`config.mk`:
```
export PLATFORM = ihp-sg13g2
export DESIGN_NAME = fifo_read_streamer_flat
export DESIGN_NICKNAME = d
export VERILOG_FILES = /design/src/rtl/fifo_read_streamer_pkg.sv /design/src/rtl/fifo_read_streamer_if.sv /design/src/rtl/fifo_read_streamer_skid_buf.sv /design/src/rtl/fifo_read_streamer.sv /design/src/flat_wrapper.sv
export SDC_FILE = /design/constraint.sdc
export NUM_CORES = 1
export LEC_CHECK = 0
export BUFFER_PORTS_ARGS = -buffer_cell sg13g2_buf_2
export CAP_MARGIN = 20
export CORE_ASPECT_RATIO = 0.5
export CORE_MARGIN = 25
export CORE_UTILIZATION = 27
export CTS_CLUSTER_SIZE = 5
export DETAILED_ROUTE_END_ITERATION = 12
export PLACE_DENSITY_LB_ADDON = 0.12
export SLEW_MARGIN = 20
export SYNTH_ARGS = -nofsm -noshare
export SYNTH_HDL_FRONTEND = slang
export SYNTH_SLANG_ARGS = --single-unit
```
`constraint.sdc`:
```
create_clock -name clk -period 1.3 [get_ports clk]
set_input_delay 0 -clock clk [delete_from_list [all_inputs] [get_ports clk]]
set_output_delay 0 -clock clk [all_outputs]
set_load 0.05 [all_outputs]
```
`src/rtl/fifo_read_streamer_pkg.sv`:
```
// Shared constants, FSM state type and helpers for fifo_read_streamer.
package fifo_read_streamer_pkg;

    localparam int unsigned FRS_DATA_WIDTH = 8;
    localparam int unsigned FRS_SKID_DEPTH = 2;
    localparam int unsigned STAT_W         = 16;

    typedef enum logic [1:0] {
        IDLE   = 2'd0,
        ACTIVE = 2'd1,
        FLUSH  = 2'd2
    } frs_state_e;

    function automatic logic [STAT_W-1:0] frs_sat_inc(input logic [STAT_W-1:0] v);
        return (v == '1) ? v : v + STAT_W'(1);
    endfunction

endpackage

```
`src/rtl/fifo_read_streamer_if.sv`:
```
// FIFO read port plus downstream valid/ready stream; master is the streamer's view.
interface fifo_read_streamer_if #(
    parameter int unsigned DATA_WIDTH = fifo_read_streamer_pkg::FRS_DATA_WIDTH
);

    logic                  rd_enb;
    logic [DATA_WIDTH-1:0] rd_data;
    logic                  empty;
    logic                  underflow;
    logic                  m_valid;
    logic [DATA_WIDTH-1:0] m_data;
    logic                  m_ready;

    modport master (
        output rd_enb,
        input  rd_data,
        input  empty,
        input  underflow,
        output m_valid,
        output m_data,
        input  m_ready
    );

    modport slave (
        input  rd_enb,
        output rd_data,
        output empty,
        output underflow,
        input  m_valid,
        input  m_data,
        output m_ready
    );

endinterface

```
`src/rtl/fifo_read_streamer_skid_buf.sv`:
```
// frs_skid_buf: two-entry in-order buffer with push/pop/clear, exposing count and head word.
module frs_skid_buf
    import fifo_read_streamer_pkg::*;
#(
    parameter int unsigned DATA_WIDTH = FRS_DATA_WIDTH
) (
    input  logic                  clk_i,
    input  logic                  rst_i,
    input  logic                  clr_i,
    input  logic                  push_i,
    input  logic [DATA_WIDTH-1:0] push_data_i,
    input  logic                  pop_i,
    output logic [1:0]            count_o,
    output logic [DATA_WIDTH-1:0] head_o
);

    logic [DATA_WIDTH-1:0] mem_q [2];
    logic                  head_q, head_d;
    logic                  tail_q, tail_d;
    logic [1:0]            count_q, count_d;

    always_comb begin
        head_d  = head_q;
        tail_d  = tail_q;
        count_d = count_q;
        if (clr_i) begin
            head_d  = 1'b0;
            tail_d  = 1'b0;
            count_d = '0;
        end else begin
            if (push_i) tail_d = ~tail_q;
            if (pop_i)  head_d = ~head_q;
            unique case ({push_i, pop_i})
                2'b10:   count_d = count_q + 2'd1;
                2'b01:   count_d = count_q - 2'd1;
                default: count_d = count_q;
            endcase
        end
    end

    always_ff @(posedge clk_i) begin
        if (rst_i) begin
            for (int unsigned i = 0; i < 2; i++) mem_q[i] <= '0;
            head_q  <= 1'b0;
            tail_q  <= 1'b0;
            count_q <= '0;
        end else begin
            if (push_i && !clr_i) mem_q[tail_q] <= push_data_i;
            head_q  <= head_d;
            tail_q  <= tail_d;
            count_q <= count_d;
        end
    end

    assign count_o = count_q;
    assign head_o  = mem_q[head_q];

    a_no_overflow: assert property (@(posedge clk_i) disable iff (rst_i)
        !(push_i && !pop_i && !clr_i && count_q == 2'd2));
    a_no_underflow: assert property (@(posedge clk_i) disable iff (rst_i)
        !(pop_i && count_q == 2'd0));

endmodule

```
`src/rtl/fifo_read_streamer.sv`:
```
// Drains a synchronous FIFO read port into a valid/ready stream via a 2-entry skid buffer.
// Optional handshake/stall counters when FIFO_READ_STREAMER_STATS_EN is defined.
module fifo_read_streamer
    import fifo_read_streamer_pkg::*;
#(
    parameter int unsigned DATA_WIDTH = FRS_DATA_WIDTH,
    parameter int unsigned SKID_DEPTH = FRS_SKID_DEPTH
) (
    input  logic                        clk,
    input  logic                        rst,
    fifo_read_streamer_if.master        bus,
    input  logic                        flush,
    output logic                        err_underflow,
    output logic                        busy
`ifdef FIFO_READ_STREAMER_STATS_EN
    ,
    output logic [STAT_W-1:0]           stat_words,
    output logic [STAT_W-1:0]           stat_stalls
`endif
);

    if (SKID_DEPTH != 2) begin : g_bad_depth
        $error("fifo_read_streamer: SKID_DEPTH must be 2");
    end

    localparam logic [2:0] DEPTH_L = 3'(SKID_DEPTH);

    frs_state_e            state_q;
    logic                  inflight_q;
    logic                  err_q;
    logic [1:0]            count;
    logic [DATA_WIDTH-1:0] head;
    logic                  m_valid_c;
    logic                  pop;
    logic                  push;
    logic                  rd_enb_c;
    logic [2:0]            occ_after_pop;

    // Credit check counts the word already in flight and frees the slot being popped this cycle.
    always_comb begin
        m_valid_c     = (count != 2'd0) && (state_q != FLUSH);
        pop           = m_valid_c && bus.m_ready;
        occ_after_pop = 3'(count) + 3'(inflight_q) - 3'(pop);
        rd_enb_c      = !rst && !bus.empty && !flush && (state_q != FLUSH)
                        && (occ_after_pop < DEPTH_L);
        push          = inflight_q && !flush && (state_q != FLUSH);
    end

    frs_skid_buf #(
        .DATA_WIDTH (DATA_WIDTH)
    ) u_skid (
        .clk_i       (clk),
        .rst_i       (rst),
        .clr_i       (flush),
        .push_i      (push),
        .push_data_i (bus.rd_data),
        .pop_i       (pop),
        .count_o     (count),
        .head_o      (head)
    );

    always_ff @(posedge clk) begin
        if (rst) begin
            state_q    <= IDLE;
            inflight_q <= 1'b0;
            err_q      <= 1'b0;
        end else begin
            inflight_q <= rd_enb_c;
            if (bus.underflow) err_q <= 1'b1;
            if (flush) begin
                state_q <= FLUSH;
            end else begin
                unique case (state_q)
                    IDLE:    if (rd_enb_c) state_q <= ACTIVE;
                    ACTIVE:  if (count == 2'd0 && !inflight_q && !rd_enb_c) state_q <= IDLE;
                    FLUSH:   if (!inflight_q) state_q <= IDLE;
                    default: state_q <= IDLE;
                endcase
            end
        end
    end

    assign bus.rd_enb    = rd_enb_c;
    assign bus.m_valid   = m_valid_c;
    assign bus.m_data    = head;
    assign err_underflow = err_q;
    assign busy          = (count != 2'd0) || inflight_q;

`ifdef FIFO_READ_STREAMER_STATS_EN
    logic [STAT_W-1:0] words_q;
    logic [STAT_W-1:0] stalls_q;

    always_ff @(posedge clk) begin
        if (rst) begin
            words_q  <= '0;
            stalls_q <= '0;
        end else begin
            if (pop)                      words_q  <= frs_sat_inc(words_q);
            if (m_valid_c && !bus.m_ready) stalls_q <= frs_sat_inc(stalls_q);
        end
    end

    assign stat_words  = words_q;
    assign stat_stalls = stalls_q;
`endif

    a_rd_not_empty: assert property (@(posedge clk) disable iff (rst)
        bus.rd_enb |-> !bus.empty);
    a_hold_stable: assert property (@(posedge clk) disable iff (rst)
        (bus.m_valid && !bus.m_ready && !flush) |=> (bus.m_valid && $stable(bus.m_data)));

endmodule

```
`src/flat_wrapper.sv`:
```
// flat-port wrapper written by rule: the top's interface ports become plain ports
module fifo_read_streamer_flat import fifo_read_streamer_pkg::*;
#(
    parameter int unsigned DATA_WIDTH = FRS_DATA_WIDTH,
    parameter int unsigned SKID_DEPTH = FRS_SKID_DEPTH
)
  (clk, rst, flush, err_underflow, busy, bus_rd_enb, bus_rd_data, bus_empty, bus_underflow, bus_m_valid, bus_m_data, bus_m_ready);
  fifo_read_streamer_if #(.DATA_WIDTH(DATA_WIDTH)) bus_i ();
  input  logic clk;
  input  logic rst;
  input  logic flush;
  output logic err_underflow;
  output logic busy;
  output wire logic [$bits(bus_i.rd_enb)-1:0] bus_rd_enb;
  input wire logic [$bits(bus_i.rd_data)-1:0] bus_rd_data;
  input wire logic [$bits(bus_i.empty)-1:0] bus_empty;
  input wire logic [$bits(bus_i.underflow)-1:0] bus_underflow;
  output wire logic [$bits(bus_i.m_valid)-1:0] bus_m_valid;
  output wire logic [$bits(bus_i.m_data)-1:0] bus_m_data;
  input wire logic [$bits(bus_i.m_ready)-1:0] bus_m_ready;
  assign bus_rd_enb = bus_i.rd_enb;
  assign bus_i.rd_data = bus_rd_data;
  assign bus_i.empty = bus_empty;
  assign bus_i.underflow = bus_underflow;
  assign bus_m_valid = bus_i.m_valid;
  assign bus_m_data = bus_i.m_data;
  assign bus_i.m_ready = bus_m_ready;
  fifo_read_streamer #(.DATA_WIDTH(DATA_WIDTH), .SKID_DEPTH(SKID_DEPTH)) u_core (.clk(clk), .rst(rst), .bus(bus_i), .flush(flush), .err_underflow(err_underflow), .busy(busy));
endmodule
```
`ihp-sg13g2_excerpts/config.mk`:
```
# From ihp-sg13g2/config.mk (excerpt)
# A value set with ?= is a default, which the design's own settings replace.
export DONT_USE_CELLS += \
sg13g2_lgcp_1 \
sg13g2_sighold \
sg13g2_slgcp_1 \
sg13g2_dfrbp_2
export IO_PLACER_V ?= Metal2
export IO_PLACER_H ?= Metal3
export CORE_MARGIN ?= 17.5
export PLACE_DENSITY ?= 0.65
export MIN_ROUTING_LAYER    ?= Metal2
export MAX_ROUTING_LAYER    ?= Metal5
```
`ihp-sg13g2_excerpts/tech.lef`:
```
# From ihp-sg13g2/lef/sg13g2_tech.lef (excerpt)
LAYER Metal2
  TYPE ROUTING ;
  DIRECTION VERTICAL ;
  PITCH 0.48 ;
  WIDTH 0.20 ;
END Metal2
LAYER Metal3
  TYPE ROUTING ;
  DIRECTION HORIZONTAL ;
  PITCH 0.42 ;
  WIDTH 0.20 ;
END Metal3
LAYER Metal4
  TYPE ROUTING ;
  DIRECTION VERTICAL ;
  PITCH 0.48 ;
  WIDTH 0.20 ;
END Metal4
LAYER Metal5
  TYPE ROUTING ;
  DIRECTION HORIZONTAL ;
  PITCH 0.42 ;
  WIDTH 0.20 ;
END Metal5
# From ihp-sg13g2/lef/sg13g2_stdcell.lef (excerpt)
SITE CoreSite
  CLASS CORE ;
  SIZE 0.48 BY 3.78 ;
END CoreSite
```
`ihp-sg13g2_excerpts/setRC.tcl`:
```
# From ihp-sg13g2/setRC.tcl (excerpt)
# kohm/um and pF/um, for estimates until the routed wires are extracted.
set_layer_rc -layer Metal2 -resistance 2.53519E-03 -capacitance 1.69121E-04
set_layer_rc -layer Metal3 -resistance 1.54329E-03 -capacitance 1.82832E-04
set_layer_rc -layer Metal4 -resistance 6.31424E-04 -capacitance 1.66454E-04
set_layer_rc -layer Metal5 -resistance 6.84051E-04 -capacitance 8.57431E-05
set_wire_rc -signal -resistance 2.07259E-03 -capacitance 1.73072E-04
set_wire_rc -clock -resistance 2.48603E-03 -capacitance 1.44812E-04
```
`ihp-sg13g2_excerpts/cells.lib`:
```
/* An excerpt, not the whole library; the values are those that the flow read. It holds, for a
   selection of cell families, the type with the most total area after synthesis (run 1). It also
   covers part of the worst setup path after synthesis (run 1). Some of that path's arcs have their
   delay table, with only the index points near the path's slews and loads. Further tables are
   examples, with their first few index points only. Everything else is left out. */
/* ihp-sg13g2/lib/sg13g2_stdcell_typ_1p20V_25C.lib */
library (sg13g2_stdcell_typ_1p20V_25C) {
  delay_model : table_lookup;
  capacitive_load_unit (1,pf);
  leakage_power_unit : "1pW";
  time_unit : "1ns";
  voltage_unit : "1V";
  nom_temperature : 25;
  nom_voltage : 1.2;
  operating_conditions (sg13g2_stdcell_typ_1p20V_25C) {
    process : 1;
    temperature : 25;
    voltage : 1.2;
  }
  power_lut_template (POWER_7x7ds1) {
    variable_1 : input_transition_time;
    variable_2 : total_output_net_capacitance;
  }
  lu_table_template (TIMING_DELAY_7x7ds1) {
    variable_1 : input_net_transition;
    variable_2 : total_output_net_capacitance;
  }
  power_lut_template (passive_POWER_7x1ds1) {
    variable_1 : input_transition_time;
  }
  cell (sg13g2_a21oi_1) {
    area : 9.072;
    pin (Y) {
      direction : "output";
      function : "!((A1*A2)+B1)";
      timing () {
        related_pin : "A2";
        timing_sense : negative_unate;
        timing_type : combinational;
        cell_fall (TIMING_DELAY_7x7ds1) {
          index_1 ("0.0186, 0.0966, 0.174");
          index_2 ("0.001, 0.0234");
          values ( \
            "0.0437264, 0.138243", \
            "0.0725252, 0.175583", \
            "0.0914559, 0.207923" \
          );
        }
      }
    }
    pin (A1) {
      direction : "input";
      capacitance : 0.00301392;
    }
    pin (A2) {
      direction : "input";
      capacitance : 0.00304949;
    }
    pin (B1) {
      direction : "input";
      capacitance : 0.00287829;
    }
  }
  cell (sg13g2_buf_4) {
    area : 14.5152;
    cell_leakage_power : 337.354;
    pin (X) {
      direction : "output";
      function : "A";
    }
    pin (A) {
      direction : "input";
      capacitance : 0.00370215;
    }
  }
  cell (sg13g2_dfrbpq_1) {
    area : 48.9888;
    cell_leakage_power : 510.516;
    pin (Q) {
      direction : "output";
      function : "IQ";
      timing () {
        related_pin : "CLK";
        timing_sense : non_unate;
        timing_type : rising_edge;
        cell_fall (TIMING_DELAY_7x7ds1) {
          index_1 ("0.0186, 0.0966, 0.174");
          index_2 ("0.001, 0.0234, 0.039");
          values ( \
            "0.154285, 0.209118, 0.243731", \
            "0.191894, 0.246853, 0.281603", \
            "0.217177, 0.272107, 0.306819" \
          );
        }
      }
    }
    pin (CLK) {
      direction : "input";
      capacitance : 0.00276968;
      internal_power () {
        rise_power (passive_POWER_7x1ds1) {
          index_1 ("0.0186, 0.0966, 0.174");
          values ( \
            "0.0110468, 0.0106605, 0.0106869" \
          );
        }
      }
    }
    pin (D) {
      direction : "input";
      capacitance : 0.00141962;
    }
    pin (RESET_B) {
      direction : "input";
      capacitance : 0.00508666;
    }
    ff (IQ,IQN) {
      clear : "RESET_B'";
      clocked_on : "CLK";
      next_state : "D";
    }
  }
  cell (sg13g2_mux2_1) {
    area : 18.144;
    cell_leakage_power : 246.339;
    pin (X) {
      direction : "output";
      function : "(!S*A0)+(S*A1)";
      internal_power () {
        related_pin : "S";
        rise_power (POWER_7x7ds1) {
          index_1 ("0.0186, 0.0966, 0.174");
          index_2 ("0.001, 0.0234, 0.039");
          values ( \
            "0.00907677, 0.00945737, 0.00948487", \
            "0.00898543, 0.00934673, 0.00940513", \
            "0.00895423, 0.00924473, 0.00930633" \
          );
        }
      }
    }
    pin (A0) {
      direction : "input";
      capacitance : 0.00278055;
    }
    pin (A1) {
      direction : "input";
      capacitance : 0.00288461;
    }
    pin (S) {
      direction : "input";
      capacitance : 0.00505031;
    }
  }
  cell (sg13g2_nand2_1) {
    area : 7.2576;
    pin (Y) {
      direction : "output";
      function : "!(A*B)";
      timing () {
        related_pin : "B";
        timing_sense : negative_unate;
        timing_type : combinational;
        cell_rise (TIMING_DELAY_7x7ds1) {
          index_1 ("0.174, 0.3294");
          index_2 ("0.001, 0.0234");
          values ( \
            "0.0659379, 0.1681", \
            "0.0840519, 0.222351" \
          );
        }
      }
    }
    pin (A) {
      direction : "input";
      capacitance : 0.00288593;
    }
    pin (B) {
      direction : "input";
      capacitance : 0.00297812;
    }
  }
  cell (sg13g2_nand2b_1) {
    area : 9.072;
    pin (Y) {
      direction : "output";
      function : "!(!A_N*B)";
      timing () {
        related_pin : "B";
        timing_sense : negative_unate;
        timing_type : combinational;
        cell_fall (TIMING_DELAY_7x7ds1) {
          index_1 ("0.0966, 0.174, 0.3294");
          index_2 ("0.039, 0.0648");
          values ( \
            "0.232847, 0.338875", \
            "0.266945, 0.37446", \
            "0.326231, 0.441276" \
          );
        }
      }
    }
    pin (A_N) {
      direction : "input";
      capacitance : 0.00224218;
    }
    pin (B) {
      direction : "input";
      capacitance : 0.00302537;
    }
  }
  cell (sg13g2_nor2_1) {
    area : 7.2576;
    pin (Y) {
      direction : "output";
      function : "!(A+B)";
      timing () {
        related_pin : "A";
        timing_sense : negative_unate;
        timing_type : combinational;
        cell_rise (TIMING_DELAY_7x7ds1) {
          index_1 ("0.0186, 0.0966");
          index_2 ("0.001, 0.0234");
          values ( \
            "0.0419479, 0.172917", \
            "0.0656106, 0.20404" \
          );
        }
      }
    }
    pin (A) {
      direction : "input";
      capacitance : 0.00304068;
    }
    pin (B) {
      direction : "input";
      capacitance : 0.00291906;
    }
  }
  cell (sg13g2_nor2b_1) {
    area : 9.072;
    cell_leakage_power : 130.258;
    pin (Y) {
      direction : "output";
      function : "!(A+!B_N)";
    }
    pin (A) {
      direction : "input";
      capacitance : 0.00292348;
    }
    pin (B_N) {
      direction : "input";
      capacitance : 0.00226593;
    }
  }
}
```
* The excerpt's cells in the synthesized netlist (run 1)
** Instances and area
- dfrbpq_1 :: count 25, total area 1224.7 µm²
- mux2_1 :: count 24, total area 435.5 µm²
- nor2b_1 :: count 17, total area 154.2 µm²
- nor2_1 :: count 14, total area 101.6 µm²
- buf_4 :: count 3, total area 43.5 µm²
- a21oi_1 :: count 4, total area 36.3 µm²
- nand2b_1 :: count 3, total area 27.2 µm²
- nand2_1 :: count 3, total area 21.8 µm²
- types not in the excerpt (16) :: count 24, total area 250.4 µm²
- total :: count 117, total area 2295.2 µm²

* Slew, load and delay along the worst setup path after synthesis (run 1)
No wires, ideal clock.
** Start of the path
- Path kind :: register to register
- Launch clock arrival :: 0.0000 ns
** Arc by arc
- dfrbpq_1 :: pins CLK to Q, edge in and out rise to fall, slew at the input 0.0000 ns, fanout 7, output load 0.0210 pF, cell delay 0.1942 ns
- nor2_1 :: pins A to Y, edge in and out fall to rise, slew at the input 0.0717 ns, fanout 3, output load 0.0091 pF, cell delay 0.1073 ns
- nand2b_1 :: pins B to Y, edge in and out rise to fall, slew at the input 0.0984 ns, fanout 2, output load 0.0529 pF, cell delay 0.2906 ns
- nand2_1 :: pins B to Y, edge in and out fall to rise, slew at the input 0.3057 ns, fanout 1, output load 0.0031 pF, cell delay 0.0937 ns
- a21oi_1 :: pins A2 to Y, edge in and out rise to fall, slew at the input 0.0740 ns, fanout 1, output load 0.0014 pF, cell delay 0.0661 ns
** At the end point
- Data arrival time :: 0.7520 ns
- Required time :: 1.1760 ns
- Path slack :: 0.4241 ns

==> qor.csv, run 1 <==
stage;metric;value;unit
clock_network;clock_path_buffers;2;
timing;fanout_violations;0;
global_route;grt_use_total;0.0281;
critical_path;worstPathArrival;1080;ps
critical_path;cp_max_fo;5;
synth;yosys_most_used_dff;dfrbpq_1;
power_and_ir_drop;intPower;1.25;mW
power_and_ir_drop;p_per_area;499;mW/mm^2
power_and_ir_drop;switching_share;0.154;
timing;drv_slew;0;
power_and_ir_drop;p_sw;228;uW
detailed_routing;vias;900;
global_route;grt_max_degree;9;
detailed_routing;drt-vias-per-instance;4.84;
timing;worst_pin_slew;270;ps
detailed_routing;drtAntennaViolNets;0;
place;portBuffers;25;
synth;yosysUniqueCellTypes;24;
floorplanning;num_rows;16;
clock_network;ctsResizeCount;0;
clock_network;cts_tree;done;
clock_network;root_buffer;buf_4;
timing;fmax;927;MHz
finish;layout.nets;199;
power_and_ir_drop;clkPwrFrac;0.215;
floorplanning;initial_core_util;0.293;
floorplanning;die-area;0.0208;mm^2
power_and_ir_drop;p_leak;318;nW
synth;yosysTopAreaCell;dfrbpq_1;
detailed_routing;drtIter0Drc;56;
synth;avgSynthCellArea;19.6;um^2
timing;rsz0062_at_grt;no;
place;hpwl;3.06;mm
global_route;first_global_vias;997;
synth;synth_commonest_cells;25 x dfrbpq_1, 24 x mux2_1, 17 x nor2b_1;
synth;ys_seq_elements;25;
timing;relSlewSlack;0.892;
synth;yosysTopAreaCellShare;0.534;
critical_path;crit_path_max_incr_delay;220;ps
synth;synth_area;0.00230;mm^2
finish;drive_gt1_frac;0.188;
floorplanning;dieHeight;115;um
floorplanning;core;0.00784;mm^2
clock_network;clock_sink_count;25;
place;place.gp.congestion;0.463;
finish;postLayoutCellArea;0.00296;mm^2
place;dp_cells;164;
min_path;hold_path.class;primary input to flop;
timing;hold_viol;0;
timing;clock_skew;3.14;ps
power_and_ir_drop;finalPower;1.48;mW
finish;num_antenna_cells;0;
status;status;finished, final reports clean;
finish;post-route-util;0.378;
critical_path;critPathLaunchType;flop;
synth;yosysSeqAreaShare;0.534;
global_route;antenna_found_initial;0;
synth;yosysMostFrequentCell;dfrbpq_1;
critical_path;required;1300;ps
place;place_area;0.00266;mm^2
floorplanning;taps;0;
clock_network;cts_buffers;5;
critical_path;worstSetupPathType;flop to output port;
finish;syn2layout_area_growth;29.2;%
detailed_routing;wl_per_cell;21.8;um
critical_path;crit_path_end_kind;output port;
clock_network;htree_levels;2;
synth;ys_warn_count;1;
power_and_ir_drop;ir_drop;2.83;mV
floorplanning;ioPinCount;26;
clock_network;worstSkewPairLatency;190;ps
synth;netlist_top_cells_area;dfrbpq_1 53%, mux2_1 19%, nor2b_1 6.7%, nor2_1 4.4%, buf_4 1.9%;
timing;setup_viol;0;
critical_path;slowest_stage;dfrbpq_1;
detailed_routing;drc;0;
critical_path;worstPathCellList;buf_1, nor2b_1, o21ai_1, nand3_1, nor2_1, buf_2;
global_route;grt_pass1_wl;6.31;mm
synth;postSynthCellCount;117;
floorplanning;die_w;180;um
finish;layout.cells.non_filler;186;
timing;period_needed;1080;ps
detailed_routing;routed_wl;4.05;mm
timing;fin_crit_sh;0.829;
finish;fillCellCount;502;
power_and_ir_drop;p_comb_frac;0.073;
power_and_ir_drop;p_seq_frac;0.712;
clock_network;clk_pin_slew_worst_paths;50;ps
job;max-cap-violations;0;
global_route;gr-total-overflow;0;
detailed_routing;firstDrtPassIters;3;
-- worst paths after layout --
kind	from	end	slack (ps)	cells past startpoint
setup / recovery	u_core.inflight_q	bus_rd_enb	220	6
hold / removal	bus_empty	u_core.inflight_q	30	4
setup reg to reg	u_core.state_q[0]	u_core.u_skid.mem_q[0][3]	280	6
hold reg to reg	u_core.err_underflow	u_core.err_underflow	310	2
-- routing by layer --
layer   wire, um  vias up  global-route usage
Metal4        10        0                   0
Metal1         -      523                   -
Metal2      2140      373              0.0684
Metal3      1890        4              0.0470
Metal5         0        -                   0
-- power groups by stage --
stage                     combinational (mW)  clock, mW  sequential [mW]
after floorplan                       0.0540          0             1.07
after global placement                0.0888          0             1.07
after detailed placement              0.0879          0             1.07
after CTS                              0.108      0.340             1.05
after global routing                   0.120      0.373             1.05
final                                  0.109      0.317             1.05
-- flip-flops by register name (all words and copies together) (netlist names), named ones only --
register / count
u_core.u_skid.mem_q: 16
u_core.state_q: 2
u_core.u_skid.count_o: 2
u_core.err_underflow: 1
u_core.inflight_q: 1
u_core.u_skid.head_q: 1
u_core.u_skid.tail_q: 1
-- cell families (layout without fill, tap and decap cells) --
kind of cell / count (synthesis) / count (layout) / synth area share
AOI/OAI and AO/OA: 7 / 7 / 0.0277
other: 1 / 25 / 0.00316
and+or+nand+nor: 49 / 49 / 0.189
xor gates and xnor gates: 4 / 4 / 0.0253
muxes: 24 / 24 / 0.190
DFF: 25 / 25 / 0.534
buffers and inverters: 7 / 52 / 0.0316
-- cells in the final DEF, fill, tap and decap left out, types with 2 or more instances in the layout --
| master | instances |
|---|---|
| nand2_1 | 3 |
| nor2_1 | 14 |
| nand3_1 | 3 |
| xor2_1 | 2 |
| dfrbpq_1 | 25 |
| dlygate4sd3_1 | 11 |
| a21oi_1 | 4 |
| nor3_1 | 2 |
| tiehi | 25 |
| o21ai_1 | 3 |
| xnor2_1 | 2 |
| nor2b_1 | 17 |
| nand2b_1 | 3 |
| mux2_1 | 24 |
| buf_4 | 7 |
| buf_2 | 26 |
| buf_1 | 4 |
| inv_1 | 4 |
-- through the flow --
stage	setup TNS, ps	setup WS, ps	hold WS (ps)
after global placement	-248	-43.3	176
final	0	222	26.0
after global routing	0	77.4	29.6
after CTS	0	43.8	0.532
after floorplan	0	424	94.5
after detailed placement	-489	-67.7	177
-- timing repair --
action,in CTS,in global routing
endpoints found under the setup margin,8,8
pin swaps,1,1
hold buffers,10,1
hold endpoints to repair,11,1
setup buffers,2,1
-- worst max-delay path: cells and delay by family, from the launching register on --
| family | cells | cell delay [ps] |
|---|---|---|
| AOI/OAI and AO/OA | 1 | 80 |
| buffers and inverters | 2 | 270 |
| DFF | 1 | 220 |
| and+or+nand+nor | 3 | 310 |
-- cell type report --
type | instances | area (um^2) | share of cell area
Sequential cell | 25 | 1220 | 0.413
Multi-Input combinational cell | 84 | 991 | 0.334
Timing Repair Buffer | 43 | 474 | 0.160
Tie cell | 25 | 181 | 0.0612
Clock inverter | 3 | 16.3 | 0.00551
Inverter | 1 | 5.44 | 0.00184
Clock buffer | 5 | 72.6 | 0.0245
Note: power is estimated with default switching activity, not from simulation.
==> run 2, diff against run 1 <==
clock period = 1 ns   (was 1.3 ns; I/O delays follow)
==> qor.csv, run 2 (synthesized netlist as in run 1, its figures left out) <==
stage;metric;value;unit;change
timing;setup_viol;0;;unchanged
global_route;grt_max_degree;9;;unchanged
critical_path;crit_path_end_kind;flop;;
floorplanning;dieHeight;115;um;unchanged
timing;tns;0;ps;unchanged
status;status;finished, final reports clean;;
place;portBuffers;25;;unchanged
timing;fin_ws;71.5;ps;-150 ps
detailed_routing;drc;0;;unchanged
critical_path;worstPathCellList;nand2b_2, nand3_1, buf_8, mux2_1, nor2b_1;;
global_route;first_global_vias;1024;;+2.7%
timing;hold_viol;0;;unchanged
power_and_ir_drop;ir_drop;4.20;mV;+48%
floorplanning;ioPinCount;26;;unchanged
timing;clock_skew;6.63;ps;+3.49 ps
clock_network;clock_path_buffers;2;;unchanged
global_route;grt_use_total;0.0289;;+0.000857
finish;layout.nets;199;;unchanged
global_route;gr-total-overflow;0;;unchanged
power_and_ir_drop;p_per_area;649;mW/mm^2;+30%
detailed_routing;firstDrtPassIters;4;;+1
clock_network;worstSkewPairLatency;200;ps;about the same
place;post-place-ws;90.4;ps;+158 ps
min_path;hold_depth;2;;-2
floorplanning;num_rows;16;;unchanged
timing;fin_crit_sh;0.929;;
detailed_routing;routed_wl;4.07;mm;+0.59%
clock_network;htree_levels;2;;unchanged
floorplanning;die-area;0.0208;mm^2;unchanged
critical_path;worstSetupPathType;flop to flop;;
global_route;grt_pass1_wl;6.49;mm;+3.0%
clock_network;cts_tree;done;;
floorplanning;core;0.00784;mm^2;unchanged
power_and_ir_drop;p_leak;315;nW;-0.90%
detailed_routing;drtIter0Drc;73;;+30%
finish;final_common_cell;tiehi;;
critical_path;rr_worst_depth;5;;-1
critical_path;crit_path_max_incr_delay;210;ps;about the same
min_path;hold_path.class;primary input to flop;;
detailed_routing;vias;920;;+2.2%
finish;drive_gt1_frac;0.194;;+0.00538
job;max-cap-violations;0;;unchanged
clock_network;clk_pin_slew_worst_paths;50;ps;about the same
global_route;antenna_found_initial;0;;unchanged
timing;relSlewSlack;0.903;;+0.0107
place;place.gp.congestion;0.462;;-0.26%
timing;rsz0062_at_grt;yes;;
timing;worst_pin_slew;243;ps;-26.8 ps
timing;fmax;1080;MHz;
critical_path;cp_max_fo;8;;+3
floorplanning;die_w;180;um;unchanged
detailed_routing;wl_per_cell;21.9;um;+0.59%
finish;regMostFlops;u_core.u_skid.mem_q;;
timing;drv_slew;0;;unchanged
detailed_routing;drt-vias-per-instance;4.95;;+2.2%
clock_network;cts_buffers;5;;unchanged
finish;largest_reg_flops;16;;unchanged
critical_path;required;1070;ps;-230 ps
floorplanning;initial_core_util;0.293;;unchanged
clock_network;clock_sink_count;25;;unchanged
timing;period_needed;929;ps;
critical_path;critPathLaunchType;flop;;
finish;syn2layout_area_growth;30.0;%;
detailed_routing;drtAntennaViolNets;0;;unchanged
critical_path;slowest_stage;dfrbpq_1;;
finish;num_antenna_cells;0;;unchanged
floorplanning;taps;0;;unchanged
timing;fanout_violations;0;;unchanged
critical_path;worstPathArrival;1000;ps;-80 ps
clock_network;root_buffer;buf_4;;
finish;layout_common_cells;25 x tiehi, 24 x mux2_1, 24 x dfrbpq_1, 24 x buf_2, 17 x nor2b_1;;
place;hpwl;3.02;mm;-1.4%
[run 2: cell types whose count changed in the layout (fill, tap and decap cells not counted), sizes merged]
cell and delta:
dlygate4sd3 -1, buf +1
[run 2: metal layers]
layer,GRT usage,share of wire,wire [um]
Metal2,0.0711,0.54,2200
Metal3,0.0480,0.46,1870
Metal4,0,0.00098,4
Metal5,0,0,0
[run 2: final cells by class]
| class | instances | area (um^2) |
|---|---|---|
| fill | 506 | 4860 |
| sequential | 25 | 1230 |
| multi-input combinational | 84 | 994 |
| timing repair buffer | 43 | 486 |
| tie | 25 | 181 |
| clock buffer | 5 | 72.6 |
| clock inverter | 3 | 16.3 |
| inverter | 1 | 5.44 |
[run 2: where the power goes]
part | total (mW) | internal, mW | switching, mW
Sequential | 1.37 | 1.36 | 0.00680
Clock | 0.424 | 0.194 | 0.230
Combinational | 0.143 | 0.0709 | 0.0721
Total | 1.94 | 1.63 | 0.309
[run 2: per-stage QoR]
step / total power, mW / hold WS [ps] / cells / instance area [um^2] / util
5_1_grt: 2.01 / 3.30 / 186 / 2980 / 0.381
3_5_place_dp: 1.50 / 176 / 165 / 2680 / 0.342
4_1_cts: 1.95 / 0.696 / 182 / 2930 / 0.373
3_3_place_gp: 1.50 / 174 / 165 / 2680 / 0.342
6_report: 1.94 / 11.4 / 186 / 2980 / 0.381
2_1_floorplan: 1.46 / 94.5 / 141 / 2470 / -
[run 2: what timing repair did]
action,CTS,global route
endpoints found under the setup margin,1,11
hold endpoints to repair,9,1
resized for setup,2,3
pin swaps,0,1
setup buffers,0,3
hold buffers,9,1
[run 2: critical path: cells and delay by family, from the launching register on]
family        cells  cell delay (ps)
buf+inv           1              120
mux               1              130
simple gates      3              330
flops             1              210
[run 2: worst paths after layout]
path | start | end | slack, ps
setup reg to reg | u_core.state_q[0] | u_core.u_skid.mem_q[0][3] | 70
setup / recovery | u_core.state_q[0] | u_core.u_skid.mem_q[0][3] | 70
hold / removal | bus_rd_data[5] | u_core.u_skid.mem_q[1][5] | 10
hold reg to reg | u_core.err_underflow | u_core.err_underflow | 300
==> run 3, diff against run 2 <==
CORE_ASPECT_RATIO = not set   (was 0.5)
CORE_UTILIZATION = 35   (was 27)
CTS_BUF_LIST = sg13g2_buf_4 sg13g2_buf_8   (was not set)
==> qor.csv, run 3 (synthesized netlist as in run 1, its figures left out) <==
stage;metric;value;unit;change
status;status;finished, final reports clean;;
timing;relSlewSlack;0.939;;+0.0355
detailed_routing;drt-metal2-wl;2.28;mm;+3.4%
detailed_routing;wl_metal3;1.80;mm;-3.6%
finish;layout_common_cells;28 x buf_2, 25 x tiehi, 24 x mux2_1, 23 x dfrbpq_1, 17 x nor2b_1;;
finish;layout.cells.non_filler;188;;+1.1%
timing;fin_crit_sh;0.945;;+0.0161
critical_path;timing.critical_path.buf_inv;1;;unchanged
power_and_ir_drop;finalPower;1.93;mW;-0.33%
critical_path;crit_path_max_incr_delay;230;ps;+20 ps
floorplanning;die-area;0.0172;mm^2;-17%
job;max-cap-violations;0;;unchanged
finish;layout.nets;201;;+1.0%
detailed_routing;routed_wl;4.11;mm;+0.86%
detailed_routing;drtIter0Drc;46;;-37%
power_and_ir_drop;ir_drop;5.21;mV;+24%
place;portBuffers;25;;unchanged
finish;fillCellCount;378;;-25%
clock_network;root_buffer;buf_4;;
timing;drv_slew;0;;unchanged
timing;tns;0;ps;unchanged
detailed_routing;drt-vias-per-instance;5.03;;+1.7%
critical_path;cp_max_fo;8;;unchanged
global_route;grt.busiest_layer;Metal2;;
timing;worst_pin_slew;154;ps;-89.1 ps
timing;clock_skew;5.70;ps;-0.930 ps
min_path;hold_path.class;primary input to flop;;
global_route;grt_use_total;0.0345;;+0.00560
floorplanning;taps;0;;unchanged
floorplanning;num_rows;21;;+5
finish;drive_gt1_frac;0.218;;+0.0245
critical_path;required;1000;ps;-70 ps
floorplanning;core;0.00636;mm^2;-19%
clock_network;cts_tree;done;;
global_route;grt_util_metal2;0.0860;;+0.0149
critical_path;worst-path-stages;5;;unchanged
power_and_ir_drop;p_per_area;648;mW/mm^2;-0.21%
global_route;grtUsagemetal3;0.0551;;+0.00713
place;dp_cells;168;;+1.8%
power_and_ir_drop;p_leak;227;nW;-28%
finish;final_common_cell;buf_2;;
place;place.gp.congestion;0.475;;+2.8%
timing;fin_ws;55.4;ps;-16.1 ps
critical_path;rr_worst_depth;5;;unchanged
finish;multi_input_area;994;um^2;unchanged
critical_path;path_delay_family;simple AND/OR/NAND/NOR gates;;
floorplanning;dieHeight;131;um;+14%
place;hpwl;3.18;mm;+5.5%
timing;fanout_violations;0;;unchanged
timing;hold_viol;0;;unchanged
clock_network;clock_path_buffers;2;;unchanged
global_route;antenna_found_initial;0;;unchanged
finish;largest_reg_flops;16;;unchanged
clock_network;cts_buffers;5;;unchanged
critical_path;worstPathArrival;940;ps;-60 ps
floorplanning;initial_core_util;0.361;;+0.0679
detailed_routing;metal4_length;32;um;+700%
finish;syn2layout_area_growth;29.8;%;
detailed_routing;vias;946;;+2.8%
detailed_routing;drtAntennaViolNets;0;;unchanged
timing;setup_viol;0;;unchanged
clock_network;htree_levels;2;;unchanged
critical_path;worstSetupPathType;flop to output port;;
clock_network;worstSkewPairLatency;200;ps;about the same
finish;regArea;0.00123;mm^2;+0.15%
critical_path;critPathLaunchType;flop;;
global_route;gr-total-overflow;0;;unchanged
clock_network;clock_sink_count;25;;unchanged
global_route;grt_use_metal4;0.000528;;+0.000528
critical_path;worstPathCellList;nor2b_1, o21ai_1, nand3_1, nor2_2, buf_8;;
floorplanning;ioPinCount;26;;unchanged
detailed_routing;drc;0;;unchanged
timing;period_needed;945;ps;+16.1 ps
place;post-place-ws;-141;ps;-231 ps
global_route;first_global_vias;1012;;-1.2%
timing;rsz0062_at_grt;yes;;
detailed_routing;firstDrtPassIters;4;;unchanged
timing;fmax;1060;MHz;-1.7%
floorplanning;die_w;131;um;-27%
critical_path;slowest_stage;dfrbpq_2;;
detailed_routing;wl_per_cell;21.8;um;-0.21%
finish;regMostFlops;u_core.u_skid.mem_q;;
min_path;hold_depth;3;;+1
clock_network;clk_pin_slew_worst_paths;50;ps;about the same
global_route;grt_max_degree;9;;unchanged
finish;num_antenna_cells;0;;unchanged
critical_path;crit_path_end_kind;output port;;
global_route;grt_pass1_wl;6.49;mm;-0.11%
==> run 3: layout make-up <==
type	count	area share
inverter	1	0.00183
timing repair buffer	45	0.161
tie	25	0.0609
sequential	25	0.412
clock buffer	5	0.0244
clock inverter	3	0.00548
multi-input combinational	84	0.334
==> run 3: what timing repair did <==
item / in CTS / in global routing
hold buffers: 5 / 3
pin swaps: 3 / 2
setup endpoints to repair: 14 / 16
setup buffers: 3 / 2
endpoints found under the hold margin: 5 / 3
gates resized for setup: 2 / 8
==> run 3: worst min-delay path: stages <==
cell     delay, ps
buf_2           80
a21oi_1         60
nor2_1          30
==> run 3: metal layers <==
layer / part of all wire / vias up
Metal5: 0 / -
Metal4: 0.0078 / 0
Metal3: 0.44 / 10
Metal2: 0.55 / 407
Metal1: - / 529
==> run 3: final timing paths <==
check / endpoint / slack (ps) / start
worst max register to register: u_core.u_skid.mem_q[1][5] / 90 / u_core.state_q[0]
worst max-delay path: bus_rd_enb / 60 / u_core.inflight_q
worst min register to register: u_core.err_underflow / 310 / u_core.err_underflow
worst min-delay path: u_core.state_q[1] / 7 / flush
==> run 3: stage by stage <==
stage / util / hold slack [ps] / instance area [um^2]
floorplan: - / 94.5 / 2470
CTS: 0.454 / 2.16 / 2890
finish: 0.468 / 7.13 / 2980
global route: 0.468 / 1.15 / 2980
detailed placement: 0.422 / 163 / 2690
global placement: 0.422 / 164 / 2690
==> run 3: power by group <==
| group | total (mW) | internal [mW] | switching (mW) |
|---|---|---|---|
| sequential | 1.37 | 1.36 | 0.00657 |
| clock | 0.420 | 0.194 | 0.226 |
| combinational | 0.141 | 0.0676 | 0.0733 |
